**config.mk**
```make
export PLATFORM = ihp-sg13g2
export DESIGN_NAME = fsm_mestre_linha
export DESIGN_NICKNAME = d
export VERILOG_FILES = /design/src/rtl/fsm_mestre_linha.sv
export SDC_FILE = /design/constraint.sdc
export NUM_CORES = 1
export LEC_CHECK = 0
export BUFFER_PORTS_ARGS = -buffer_cell sg13g2_buf_4
export CORE_ASPECT_RATIO = 1.25
export CORE_MARGIN = 35
export CORE_UTILIZATION = 54
export DETAILED_ROUTE_END_ITERATION = 10
export PLACE_DENSITY = 0.8
export SLEW_MARGIN = 20
export SYNTH_ARGS = -nofsm -noshare
export SYNTH_HDL_FRONTEND = slang
export SYNTH_SLANG_ARGS = --single-unit
```
**constraint.sdc**
```tcl
create_clock -name clk -period 1.7 [get_ports clk]
set_clock_uncertainty 0.2 [all_clocks]
set_input_delay 0.17 -clock clk [delete_from_list [all_inputs] [get_ports clk]]
set_output_delay 0.17 -clock clk [all_outputs]
set_load 0.005 [all_outputs]
```
**src/rtl/fsm_mestre_linha.sv**
```systemverilog
// Master sequencer for one bottling-line station: conveyor, fill/seal handshakes,
// QC routing, cork alarm, operator stop and per-task timeout supervision.
module fsm_mestre_linha #(
  parameter int unsigned          TIMER_W        = 26,
  parameter logic [TIMER_W-1:0]   TIMEOUT_CICLOS = 26'd50000000,
  parameter logic [TIMER_W-1:0]   TEMPO_LIBERA   = 26'd12500000
) (
  input  logic       clk,
  input  logic       reset,
  input  logic       start,
  input  logic       stop,
  input  logic       sensor_garrafa,
  input  logic       sensor_cq,
  input  logic       alarme_rolha,
  input  logic       enchimento_concluido,
  input  logic       vedacao_concluida,
  output logic       motor_esteira,
  output logic       cmd_enchimento,
  output logic       cmd_vedacao,
  output logic       incrementar_duzia,
  output logic       descarte,
  output logic       erro_timeout,
  output logic [2:0] estado_dbg
);

  typedef enum logic [2:0] {
    PARADO       = 3'd0,
    AVANCA       = 3'd1,
    ENCHE        = 3'd2,
    VEDA         = 3'd3,
    LIBERA       = 3'd4,
    ESPERA_ROLHA = 3'd5,
    FALHA        = 3'd6
  } state_t;

  // Limits are compared with >= against (limit - 1) so the exit happens after exactly
  // 'limit' cycles in the state and a smaller limit can never be skipped.
  localparam logic [TIMER_W-1:0] LIM_TIMEOUT = TIMEOUT_CICLOS - TIMER_W'(1);
  localparam logic [TIMER_W-1:0] LIM_LIBERA  = TEMPO_LIBERA - TIMER_W'(1);

  state_t             state_q, state_d;
  logic [TIMER_W-1:0] timer_q, timer_d;
  logic               conta_c;
  logic               timer_ativo_c;
  logic               timeout_c;

  // Next-state, timer and QC pulse decode; priority stop > timeout > alarm > normal.
  always_comb begin
    state_d       = state_q;
    timer_d       = '0;
    timer_ativo_c = (state_q == ENCHE) || (state_q == VEDA) || (state_q == LIBERA);
    timeout_c     = ((state_q == ENCHE) || (state_q == VEDA)) && (timer_q >= LIM_TIMEOUT);

    if (stop && (state_q != FALHA)) begin
      state_d = PARADO;
    end else if (timeout_c) begin
      state_d = FALHA;
    end else begin
      case (state_q)
        PARADO:       if (start) state_d = AVANCA;
        AVANCA:       if (sensor_garrafa) state_d = ENCHE;
        ENCHE:        if (enchimento_concluido) state_d = alarme_rolha ? ESPERA_ROLHA : VEDA;
        VEDA: begin
          // The sealer aborts on an empty cork stock and never raises done.
          if (alarme_rolha)           state_d = ESPERA_ROLHA;
          else if (vedacao_concluida) state_d = LIBERA;
        end
        LIBERA: begin
          // Waiting for done to return low keeps the next seal req from overlapping it.
          if ((timer_q >= LIM_LIBERA) && !sensor_garrafa && !vedacao_concluida)
            state_d = AVANCA;
        end
        ESPERA_ROLHA: if (!alarme_rolha && start) state_d = VEDA;
        FALHA:        if (start && !stop) state_d = PARADO;
        default:      state_d = PARADO;
      endcase
    end

    // Timer clears on any state change and saturates instead of wrapping.
    if (state_d != state_q) begin
      timer_d = '0;
    end else if (timer_ativo_c) begin
      timer_d = (timer_q != '1) ? (timer_q + TIMER_W'(1)) : timer_q;
    end

    // Only a real seal completion counts; ESPERA_ROLHA re-entries go to VEDA, not LIBERA.
    conta_c = (state_q == VEDA) && (state_d == LIBERA);
  end

  // State, timer and outputs registered together, outputs decoded from next state.
  always_ff @(posedge clk) begin
    if (reset) begin
      state_q           <= PARADO;
      timer_q           <= '0;
      motor_esteira     <= 1'b0;
      cmd_enchimento    <= 1'b0;
      cmd_vedacao       <= 1'b0;
      incrementar_duzia <= 1'b0;
      descarte          <= 1'b0;
      erro_timeout      <= 1'b0;
      estado_dbg        <= 3'd0;
    end else begin
      state_q           <= state_d;
      timer_q           <= timer_d;
      motor_esteira     <= (state_d == AVANCA) || (state_d == LIBERA);
      cmd_enchimento    <= (state_d == ENCHE);
      cmd_vedacao       <= (state_d == VEDA);
      incrementar_duzia <= conta_c && sensor_cq;
      descarte          <= conta_c && !sensor_cq;
      erro_timeout      <= (state_d == FALHA);
      estado_dbg        <= 3'(state_d);
    end
  end

endmodule

```
Yosys cells after proc, flatten, opt, wreduce, memory -nomap -nowiden
Index checks and enable logic that the tools add are counted.
Cells by class
  add/subtract/negate cells: 1
  magnitude comparators: 2
  eq/ne operators: 14
  muxes and demuxes: 12
  bitwise operators: 1
  reduce and logical (&&, ||, !) cells: 19
Operator list (count)
  2-to-1 mux 3 bit: 11
  adder 26 x 1 -> 26 bit (second input constant): 1
  >= comparator 26 x 24 -> 1 bit (second input constant): 1
  >= comparator 26 bit (second input constant): 1
  != test 26 bit (second input constant): 1
  case mux 3 bit (7 select lines): 1
  equality test 3 bit (second input constant): 5
  equality test 3 x 2 -> 1 bit (second input constant): 4
  logical AND 1 bit: 9
  equality test 3 x 1 -> 1 bit (second input constant): 2
  zero test 1 bit: 5
  zero test 3 bit: 1
  logical OR 1 bit: 3
  != test 3 bit: 1
  != test 3 bit (second input constant): 1
  OR reduction 3 bit: 1
  inverter 1 bit: 1
Word-level totals
  bits in registers: 35
  output and inout bits: 9

Logic depth before layout (Yosys ltp)
Gate-level depths: netlist (run 1).
  word-level depth: 10
  mapped depth: 9

Least setup slack after synthesis (run 1)
OpenSTA, ideal clock, no wires.
  kind: register to register
  from: reg timer_q[7]
  to: reg timer_q[21]
  setup time: 116 ps
  arrival: 1335 ps
  data required time: 1384 ps
  path slack: 48 ps
  cell stages (with the launch flop): 10
  cell sequence: dfrbpq_1 -> or3_1 -> or3_1 -> o21ai_1 -> a21o_2 -> nand4_1 -> a221oi_1 -> buf_4 -> buf_8 -> and2_1
On the way
  longest elaborated chain between the ends: 9
  elaborated cells between the ends (all ways): 13
RTL lines
  from (decl): RTL line 42  | logic [TIMER_W-1:0] timer_q, timer_d;
  from (signal assigned): RTL line 104  | timer_q <= timer_d;
  >= comparator 26 x 24 -> 1 bit: RTL line 70  | if ((timer_q >= LIM_LIBERA) && !sensor_garrafa && !vedacao_concluida)
  logical AND 1 bit (2 in a row): RTL line 70
  2-to-1 mux 3 bit: RTL line 70
  case mux 3 bit (7 select lines): RTL line 59  | case (state_q)
  2-to-1 mux 3 bit: RTL line 56  | end else if (timeout_c) begin
  2-to-1 mux 3 bit: RTL line 54  | if (stop && (state_q != FALHA)) begin
  != test 3 bit: RTL line 80  | if (state_d != state_q) begin
  OR reduction 3 bit (no source line)
Parallel ways exist; a longest one is shown, timed or not.
A chain may end at the register's enable or synchronous reset.

Worst setup path in the final report (run 1)
  from: reg timer_q[8]
  to: reg timer_q[20]
Same word-level chain as after synthesis.

==> summary.md, run 1 <==
| Metric | Value |
|---|---|
| NumNets Final | `359` |
| TritonCTS buffer count | `9` |
| Min-Delay Path Depth | `5` |
| Area growth syn-to-layout | `28.76%` |
| Final RePlAce weighted congestion | `0.5143` |
| Rows | `23` |
| Critical Setup Path Class | `flop to flop` |
| Final period utilization | `99.71%` |
| ANT nets after route | `0` |
| Most frequent cells in the layout | `buf_1, dfrbpq_1, tiehi` |
| Final hold viol count | `0` |
| Reg2Reg Launch Point | `timer_q[8]` |
| Vias in the first global route | `1741` |
| Max-slew violations | `0` |
| Yosys reg bits | `35` |
| Status | `finished clean` |
| Top cells by area, synth | `dfrbpq_1, and2_1, xnor2_1, nor2_1, nand3_1` |
| Chip Width | `144.6 um` |
| CTS clk-pin slew, worst paths | `0.04 ns` |
| Synth Flop Type | `dfrbpq_1` |
| Final wirelength | `6.716 mm` |
| GRT Total Usage | `3.921%` |
| Vias per std cell | `5.320` |
| Slew HR | `92.08%` |
| Setup crit end kind | `flop` |
| R2r worst-path depth | `9` |
| Startpoint Class | `flop` |
| Unique masters post-synth | `31` |
| CTS root buf | `buf_4` |
| Chip Height | `163.3 um` |
| Number of antenna violations at the first check in global routing | `0` |
| Maxcap violations | `0` |
| CORE AREA | `6468 um2` |
| Maximum fanout along the worst path | `7` |
| WP data arrival | `1.60 ns` |
| Pre-CTS setup slack | `-0.05530 ns` |
| Pleak | `124.6 nW` |
| Yosys Warn Count | `1` |
| DR pass1 iterations | `4` |
| Placed cell area | `4567 um2` |
| Tap Cells | `0` |
| Initial core utilization | `58.12%` |
| Reg-to-reg endpoint | `timer_q[20]` |
| Starting DRT DRC Count | `97` |
| Final setup violation count | `0` |
| Area leader, netlist | `dfrbpq_1` |
| Port Buffers | `17` |
| Htree depth | `3` |
| Worst-margin pin slew | `0.1987 ns` |
| Global route overflow | `0` |
| Vias | `1878` |
| Global-route wire length before repair | `10.58 mm` |
| Hold Path Origin | `reset` |
| Clk sinks | `35` |
| Setup TNS | `0 ns` |
| FILL cells | `325` |
| Wire length per cell | `19.03 um` |
| Proportion of layout cells with a drive suffix above 1 | `13.03%` |
| Min-delay worst type | `primary input to flop` |
| DRC | `0` |
| Synth top area share | `45.61%` |
| Sequential element share of the synthesized area | `45.61%` |
| Crit path time final | `1.695 ns` |
| Critical Path RT | `1.60 ns` |
| Pwr dens | `329.5 nW/um2` |
| Final core utilization | `74.84%` |
| IR drop worst, VDD | `6309 uV` |
| N_diodes | `0` |
| Largest net degree at the start of global routing | `9` |
| Hold Path End | `timer_q[4]` |
| Clock tree buffer depth | `2` |
| Top-Level Pins | `18` |
| RSZ-0062 raised after global routing | `yes` |
| CTS tree | `built` |
| Mapped cell area | `3759 um2` |
| R2r setup slk | `0.005 ns` |
| Post-synthesis area per instance | `15.73 um2` |
| Die ar. | `23620 um2` |
| Syn Inst Count | `239` |
| Fmax | `0.5899 GHz` |
| Worst-Skew Late Latency | `0.23 ns` |
| Final worst slack | `0.004935 ns` |
| Most common cell after layout, fill and taps aside | `buf_1` |
| Max-fanout violation count | `0` |
| Final instance area | `4841 um2` |
| HPWL Detailed | `5.475 mm` |
-- Yosys cell counts, drive strengths merged, types with 2 or more instances --
library cell	count
a22oi	3
xnor2	14
and4	4
nor2b	7
dfrbpq	35
and2	30
nand2	17
nand4	8
or2	5
buf	4
nor3	10
a21oi	12
o21ai	9
xor2	6
a21o	6
nand2b	4
nand3b	5
mux2	2
nor2	23
nand3	17
a221oi	3
inv	9
or3	3
-- worst max-delay path by stage --
stage | depth (start not counted) | slack, ns | to | from
CTS | 9 | -0.002 | timer_q[16] | timer_q[7]
global route | 9 | -0.09 | timer_q[20] | timer_q[8]
floorplan | 9 | 0.05 | timer_q[21] | timer_q[7]
finish | 9 | 0.005 | timer_q[20] | timer_q[8]
detailed placement | 9 | -0.06 | timer_q[12] | timer_q[7]
global placement | 9 | 0.006 | timer_q[12] | timer_q[7]
-- per-layer routing --
layer | part of all wire (%) | vias to the layer above | global-route usage, % | routed length, um
Metal2 | 55 | 792 | 10.57 | 3693
Metal5 | 0 | - | 0 | 0
Metal1 | - | 1035 | - | -
Metal4 | 4.6 | 0 | 0 | 310
Metal3 | 40 | 51 | 5.697 | 2712
-- cells by family (layout without fill, tap and decap cells) --
family / after synthesis / after routing / synth area share, %
other cells: 1 / 35 / 0.1931
buf+inv: 13 / 93 / 3.137
flops: 35 / 35 / 45.61
mux: 2 / 2 / 0.9653
simple gates: 135 / 135 / 32.92
xor+xnor: 20 / 20 / 7.722
compound gates: 33 / 33 / 9.457
-- final cells by class --
class	count	area, um2	area share, %
Tie cell	35	254.0	5.247
Timing Repair Buffer	70	731.2	15.10
Clock inverter	5	27.22	0.5622
Sequential cell	35	1715	35.42
Inverter	9	48.99	1.012
Multi-Input combinational cell	190	1934	39.96
Clock buffer	9	130.6	2.699
-- power by group --
part	total, W	switching, W	internal, W
combinational	0.0000829	0.0000450	0.0000379
sequential	0.00112	0.00000205	0.00112
clock	0.000392	0.000190	0.000202
-- critical path, stage by stage (launching register included) --
cell and delay, ns:
dfrbpq_1 0.18, or3_1 0.16, or3_1 0.13, o21ai_1 0.11, a21o_2 0.15, nand4_1 0.14, a221oi_1 0.20, buf_2 0.14
buf_8 0.08, and3_1 0.11
-- sequential cells by signal, indices dropped and copies added, names as in the netlist --
signal	count
cmd_enchimento	1
cmd_vedacao	1
descarte	1
erro_timeout	1
incrementar_duzia	1
motor_esteira	1
state_q	3
timer_q	26
-- stage by stage --
step	hold WS [ns]	power [W]	cells
4_1_cts	0.1073	0.001602	351
5_1_grt	0.1130	0.001648	353
2_1_floorplan	0.02585	0.001175	273
6_report	0.1223	0.001595	353
3_3_place_gp	0.1086	0.001209	332
3_5_place_dp	0.1102	0.001210	332
-- timing repair --
item,4_1_cts,5_1_grt
setup buffers,3,2
pin swaps,3,12
endpoints found under the hold margin,5,0
hold buffers,2,0
resized for setup,1,6
endpoints found under the setup margin,24,24
Note: power is estimated with default switching activity, not from simulation.
==> run 2, diff against run 1 <==
==> constraint.sdc (replaced) <==
create_clock -name clk -period 1.7 [get_ports clk]
set_clock_uncertainty 0.2 [all_clocks]
set_input_delay 0.34 -clock clk [delete_from_list [all_inputs] [get_ports clk]]
set_output_delay 0.34 -clock clk [all_outputs]
set_load 0.005 [all_outputs]
==> run 2 against run 1 <==
- the run now ends with negative setup slack unresolved
- clock power about the same
- fmax down 1.5%
- non-clock buffer count grew 5
- combinational power decreased by 4.8%
- worst hold slack worse by 0.070 ns
==> summary.md, run 2 (synthesis gave the netlist of run 1 again) <==
| Metric | Value |
|---|---|
| Status | `finished, violations left` |
| Violated checks | `negative setup slack` |
| HPWL Detailed | `5.572 mm` |
| Critical Setup Path Class | `flop to flop` |
| WP data arrival | `1.62 ns` |
| Startpoint Class | `flop` |
| TritonCTS buffer count | `9` |
| Sequential Power Share | `70.4%` |
| Worst-Skew Late Latency | `0.22 ns` |
| Most frequent cells in the layout | `buf_1, dfrbpq_1, tiehi` |
| CTS tree | `built` |
| Die ar. | `23620 um2` |
| Port Buffers | `17` |
| Critical Path RT | `1.60 ns` |
| Hold Path Origin | `sensor_cq` |
| Number of antenna violations at the first check in global routing | `0` |
| GRT Total Usage | `4.065%` |
| Pre-CTS setup slack | `-0.07206 ns` |
| Highest routed layer | `Metal4` |
| Pwr dens | `327.7 nW/um2` |
| Area growth syn-to-layout | `29.01%` |
| CTS clk-pin slew, worst paths | `0.04 ns` |
| Final RePlAce weighted congestion | `0.5085` |
| Cell Int Power | `0.001354 W` |
| Largest net degree at the start of global routing | `9` |
| Top Registers | `timer_q x26, state_q x3` |
| Sw power | `0.0002352 W` |
| Final wirelength | `6.777 mm` |
| IR drop worst, VDD | `2214 uV` |
| Worst-margin pin slew | `0.2059 ns` |
| Worst setup endpoint | `timer_q[20]` |
| DRC | `0` |
| RSZ-0062 raised after global routing | `yes` |
| Metal3 routed WL | `2.793 mm` |
| Slew HR | `91.79%` |
| Max reg flops | `26` |
| Reg2Reg Launch Point | `timer_q[9]` |
| Biggest register | `timer_q` |
| Fmax | `0.5808 GHz` |
| Global-route wire length before repair | `11.05 mm` |
| Combinational Power Share | `5.0%` |
| Vias in the first global route | `1854` |
| Vias per std cell | `5.425` |
| Proportion of layout cells with a drive suffix above 1 | `12.85%` |
| Wire length on Metal2 | `3.712 mm` |
| Maxcap violations | `0` |
| Clock share of power | `24.6%` |
| Max-slew violations | `0` |
| R2r setup slk | `-0.02 ns` |
| Setup crit end kind | `flop` |
| Tap Cells | `0` |
| Final hold viol count | `0` |
| Clock tree buffer depth | `2` |
| DR pass1 iterations | `4` |
| Final setup violation count | `18` |
| CORE AREA | `6468 um2` |
| Net Sw Frac | `14.80%` |
| Max-fanout violation count | `0` |
| Chip Width | `144.6 um` |
| Most common cell after layout, fill and taps aside | `buf_1` |
| ANT nets after route | `0` |
| Placed cell area | `4580 um2` |
| Chip Height | `163.3 um` |
| Global route overflow | `0` |
| NumNets Final | `364` |
| Top-Level Pins | `18` |
| Min-delay worst type | `primary input to flop` |
| CTS root buf | `buf_4` |
| Starting DRT DRC Count | `105` |
| N_diodes | `0` |
| Crit path time final | `1.722 ns` |
| R2r worst-path depth | `9` |
| Rows | `23` |
| Initial core utilization | `58.12%` |
| Final worst slack | `-0.02162 ns` |
| Reg-to-reg endpoint | `timer_q[20]` |
| Final instance area | `4850 um2` |
| Wire length per cell | `18.93 um` |
| Total design power | `0.001589 W` |
| Maximum fanout along the worst path | `7` |
| Final period utilization | `101.3%` |
| Clk sinks | `35` |
| Htree depth | `3` |
| Vias | `1942` |
| Pleak | `125.5 nW` |
| Metal4 wire len | `270 um` |
| Min-Delay Path Depth | `2` |
| Crit path from | `timer_q[9]` |
run 2: power groups by stage:
stage	Combinational, W	Sequential (W)	Clock [W]
5_1_grt	0.0000882	0.00112	0.000441
3_5_place_dp	0.0000755	0.00113	0
4_1_cts	0.0000762	0.00112	0.000404
3_3_place_gp	0.0000747	0.00113	0
6_report	0.0000789	0.00112	0.000391
2_1_floorplan	0.0000421	0.00113	0
run 2: worst min path at each step:
stage                        to
CTS                    descarte
global route           descarte
floorplan           timer_q[25]
global placement    timer_q[25]
finish                 descarte
detailed placement  timer_q[25]
run 2: layer usage:
layer / GRT usage (%) / up-vias
Metal1: - / 1056
Metal2: 10.78 / 830
Metal3: 6.047 / 56
Metal4: 0 / 0
Metal5: 0 / -
run 2: cell type report:
type | instances | area, um2
fillers | 310 | 1618
tie cells | 35 | 254.0
clock inverters | 5 | 27.22
flip-flops and latches | 35 | 1715
inverters | 9 | 48.99
repair buffers | 75 | 729.4
multi-input cells | 190 | 1945
clock buffers | 9 | 130.6
run 2: metrics by stage:
stage / cells / utilization (%) / hold slack [ns] / TNS (ns)
after global placement: 336 / 70.80 / 0.1130 / -0.03638
final: 358 / 74.98 / 0.05240 / -0.1058
after detailed placement: 336 / 70.80 / 0.1185 / -1.123
after floorplan: 273 / - / 0.08902 / 0
after CTS: 354 / 74.28 / 0.03953 / -0.2239
after global routing: 358 / 74.98 / 0.02257 / -3.002
run 2: what timing repair did:
| item | in CTS | in global routing |
|---|---|---|
| endpoints found under the setup margin | 24 | 30 |
| gates resized for setup | 6 | 4 |
| cloned | 0 | 0 |
| hold buffers | 0 | 0 |
| pin swaps | 8 | 8 |
| setup buffers | 4 | 4 |
run 2: critical path: stages (launching register included):
cell	delay, ns
dfrbpq_1	0.18
or3_1	0.16
or3_1	0.14
o21ai_1	0.14
a21o_2	0.16
nand4_1	0.14
a221oi_1	0.18
buf_2	0.13
buf_8	0.08
and3_1	0.10
==> run 3, diff against run 2 <==
--- a/config.mk
+++ b/config.mk
@@ -8,9 +8,9 @@
 export BUFFER_PORTS_ARGS = -buffer_cell sg13g2_buf_4
 export CORE_ASPECT_RATIO = 1.25
 export CORE_MARGIN = 35
-export CORE_UTILIZATION = 54
+export CORE_UTILIZATION = 58
 export DETAILED_ROUTE_END_ITERATION = 10
-export PLACE_DENSITY = 0.8
+export PLACE_DENSITY = 0.82
 export SLEW_MARGIN = 20
 export SYNTH_ARGS = -nofsm -noshare
 export SYNTH_HDL_FRONTEND = slang
==> constraint.sdc (replaced) <==
create_clock -name clk -period 1.9 [get_ports clk]
set_clock_uncertainty 0.2 [all_clocks]
set_input_delay 0.38 -clock clk [delete_from_list [all_inputs] [get_ports clk]]
set_output_delay 0.38 -clock clk [all_outputs]
set_load 0.005 [all_outputs]
==> run 3 against run 2 <==
- the run now ends clean
- global-route usage down 0.071 points
- worst setup slack better by 0.12 ns
- sequential power down 11%
- count of clock-buffer cells in the layout stayed put
- largest cell class unchanged
- first-iteration DRC count grew 15%
- via count is 6.2% lower
- fmax down 4.6%
- non-clock buffer count down 35
- critical endpoint is now timer_q[15]
==> summary.md, run 3 (synthesis gave the netlist of run 1 again) <==
| Metric | Value |
|---|---|
| Critical Path Max Stage Delay | `0.20 ns` |
| Final wirelength | `6.450 mm` |
| Final core utilization | `72.66%` |
| Most frequent cells in the layout | `tiehi, dfrbpq_1, and2_1` |
| CTS root buf | `buf_4` |
| Crit path time final | `1.805 ns` |
| Pwr dens | `315.7 nW/um2` |
| Cell Int Power | `0.001208 W` |
| Largest net degree at the start of global routing | `9` |
| Global Route Metal2 Usage | `10.77%` |
| Startpoint Class | `flop` |
| R2r setup slk | `0.09 ns` |
| Maximum fanout along the worst path | `6` |
| Metal4 GRT Util | `0.09707%` |
| Max-fanout violation count | `0` |
| CTS tree | `built` |
| Number of antenna violations at the first check in global routing | `0` |
| Busiest grt layer | `Metal2` |
| ANT nets after route | `0` |
| Initial core utilization | `60.46%` |
| Rows | `23` |
| CORE AREA | `6218 um2` |
| CTS clk-pin slew, worst paths | `0.04 ns` |
| Top Registers | `timer_q x26, state_q x3` |
| Status | `finished clean` |
| Fmax | `0.5539 GHz` |
| Area growth syn-to-layout | `20.17%` |
| Setup TNS | `0 ns` |
| WP data arrival | `1.71 ns` |
| Port Buffers | `17` |
| Grt Metal3 use | `5.603%` |
| Crit-path leading delay family | `simple AND/OR/NAND/NOR gates` |
| Inst Count DP | `307` |
| Global-route wire length before repair | `10.38 mm` |
| Min-delay worst type | `primary input to flop` |
| Vias per std cell | `5.638` |
| Net Sw Frac | `15.28%` |
| HPWL Detailed | `5.155 mm` |
| Most common cell after layout, fill and taps aside | `tiehi` |
| NumNets Final | `329` |
| Sw power | `0.0002180 W` |
| Clock tree buffer depth | `2` |
| Max reg flops | `26` |
| Clock share of power | `25.2%` |
| DRC | `0` |
| CP Buf/Inv Count | `2` |
| Multi-input gate area | `1920 um2` |
| Final setup violation count | `0` |
| Worst-Skew Late Latency | `0.22 ns` |
| TritonCTS buffer count | `9` |
| Register area | `1716 um2` |
| Combinational Power Share | `4.6%` |
| Biggest register | `timer_q` |
| Chip Width | `142.0 um` |
| Tap Cells | `0` |
| Slew HR | `92.24%` |
| Final hold viol count | `0` |
| Worst-margin pin slew | `0.1946 ns` |
| Finished Layout Cells | `323` |
| IR drop worst, VDD | `5682 uV` |
| Final period utilization | `95.01%` |
| Starting DRT DRC Count | `121` |
| Pleak | `127.0 nW` |
| Htree depth | `3` |
| Die ar. | `22720 um2` |
| GRT Total Usage | `3.994%` |
| DR pass1 iterations | `4` |
| Critical Setup Path Class | `flop to flop` |
| Proportion of layout cells with a drive suffix above 1 | `11.15%` |
| Crit-path cells | `or3_1 > or3_1 > o21ai_1 > a21o_2 > nand4_1 > a221oi_1 > buf_2 > buf_1 > and2_1` |
| FILL cells | `298` |
| CTS Hold Bufs | `0` |
| Final RePlAce weighted congestion | `0.4935` |
| Top-Level Pins | `18` |
| Final hold slack | `0.08775 ns` |
| Setup crit end kind | `flop` |
| Clk sinks | `35` |
| Chip Height | `160.0 um` |
| Critical Path RT | `1.80 ns` |
| Vias | `1821` |
| Maxcap violations | `0` |
| Slowest-stage cell, CP | `dfrbpq_1` |
| CP most frequent cell | `or3_1` |
| Wire length per cell | `19.97 um` |
| Global route overflow | `0` |
| Sequential Power Share | `70.2%` |
| Vias in the first global route | `1797` |
| Max-slew violations | `0` |
| N_diodes | `0` |
run 3: layer usage:
layer,vias up,wire length (um)
Metal1,978,-
Metal3,48,2538
Metal2,795,3649
Metal4,0,262
Metal5,-,0
run 3: cell type report:
| type | count | share of cell area, % |
|---|---|---|
| multi-input cells | 190 | 42.49 |
| clock inverters | 5 | 0.6024 |
| clock buffers | 9 | 2.892 |
| tie cells | 35 | 5.622 |
| inverters | 9 | 1.084 |
| repair buffers | 40 | 9.317 |
| flip-flops and latches | 35 | 37.99 |
run 3: worst paths after layout:
| check | start | to | depth (start not counted) |
|---|---|---|---|
| max | timer_q[8] | timer_q[15] | 9 |
| min | reset | state_q[0] | 2 |
| max reg2reg | timer_q[8] | timer_q[15] | 9 |
| min reg2reg | timer_q[25] | timer_q[25] | 2 |
run 3: timing repair:
action / CTS / global route
setup buffers: 0 / 2
setup endpoints to repair: 0 / 24
gates resized for setup: 0 / 4
hold endpoints to repair: 0 / 0
run 3: stage by stage:
step	worst slack [ns]	area, um2	total power, W
3_5_place_dp	0.05332	4338	0.001077
5_1_grt	-0.002649	4518	0.001476
2_1_floorplan	0.2484	4006	0.001051
6_report	0.09472	4518	0.001426
3_3_place_gp	0.1182	4338	0.001076
4_1_cts	0.03439	4496	0.001438
run 3: power groups by stage:
stage	logic [W]	clock network [W]	registers, W
floorplan	0.0000377	0	0.00101
global placement	0.0000630	0	0.00101
detailed placement	0.0000638	0	0.00101
CTS	0.0000639	0.000374	0.00100
global route	0.0000739	0.000403	0.00100
finish	0.0000656	0.000360	0.00100
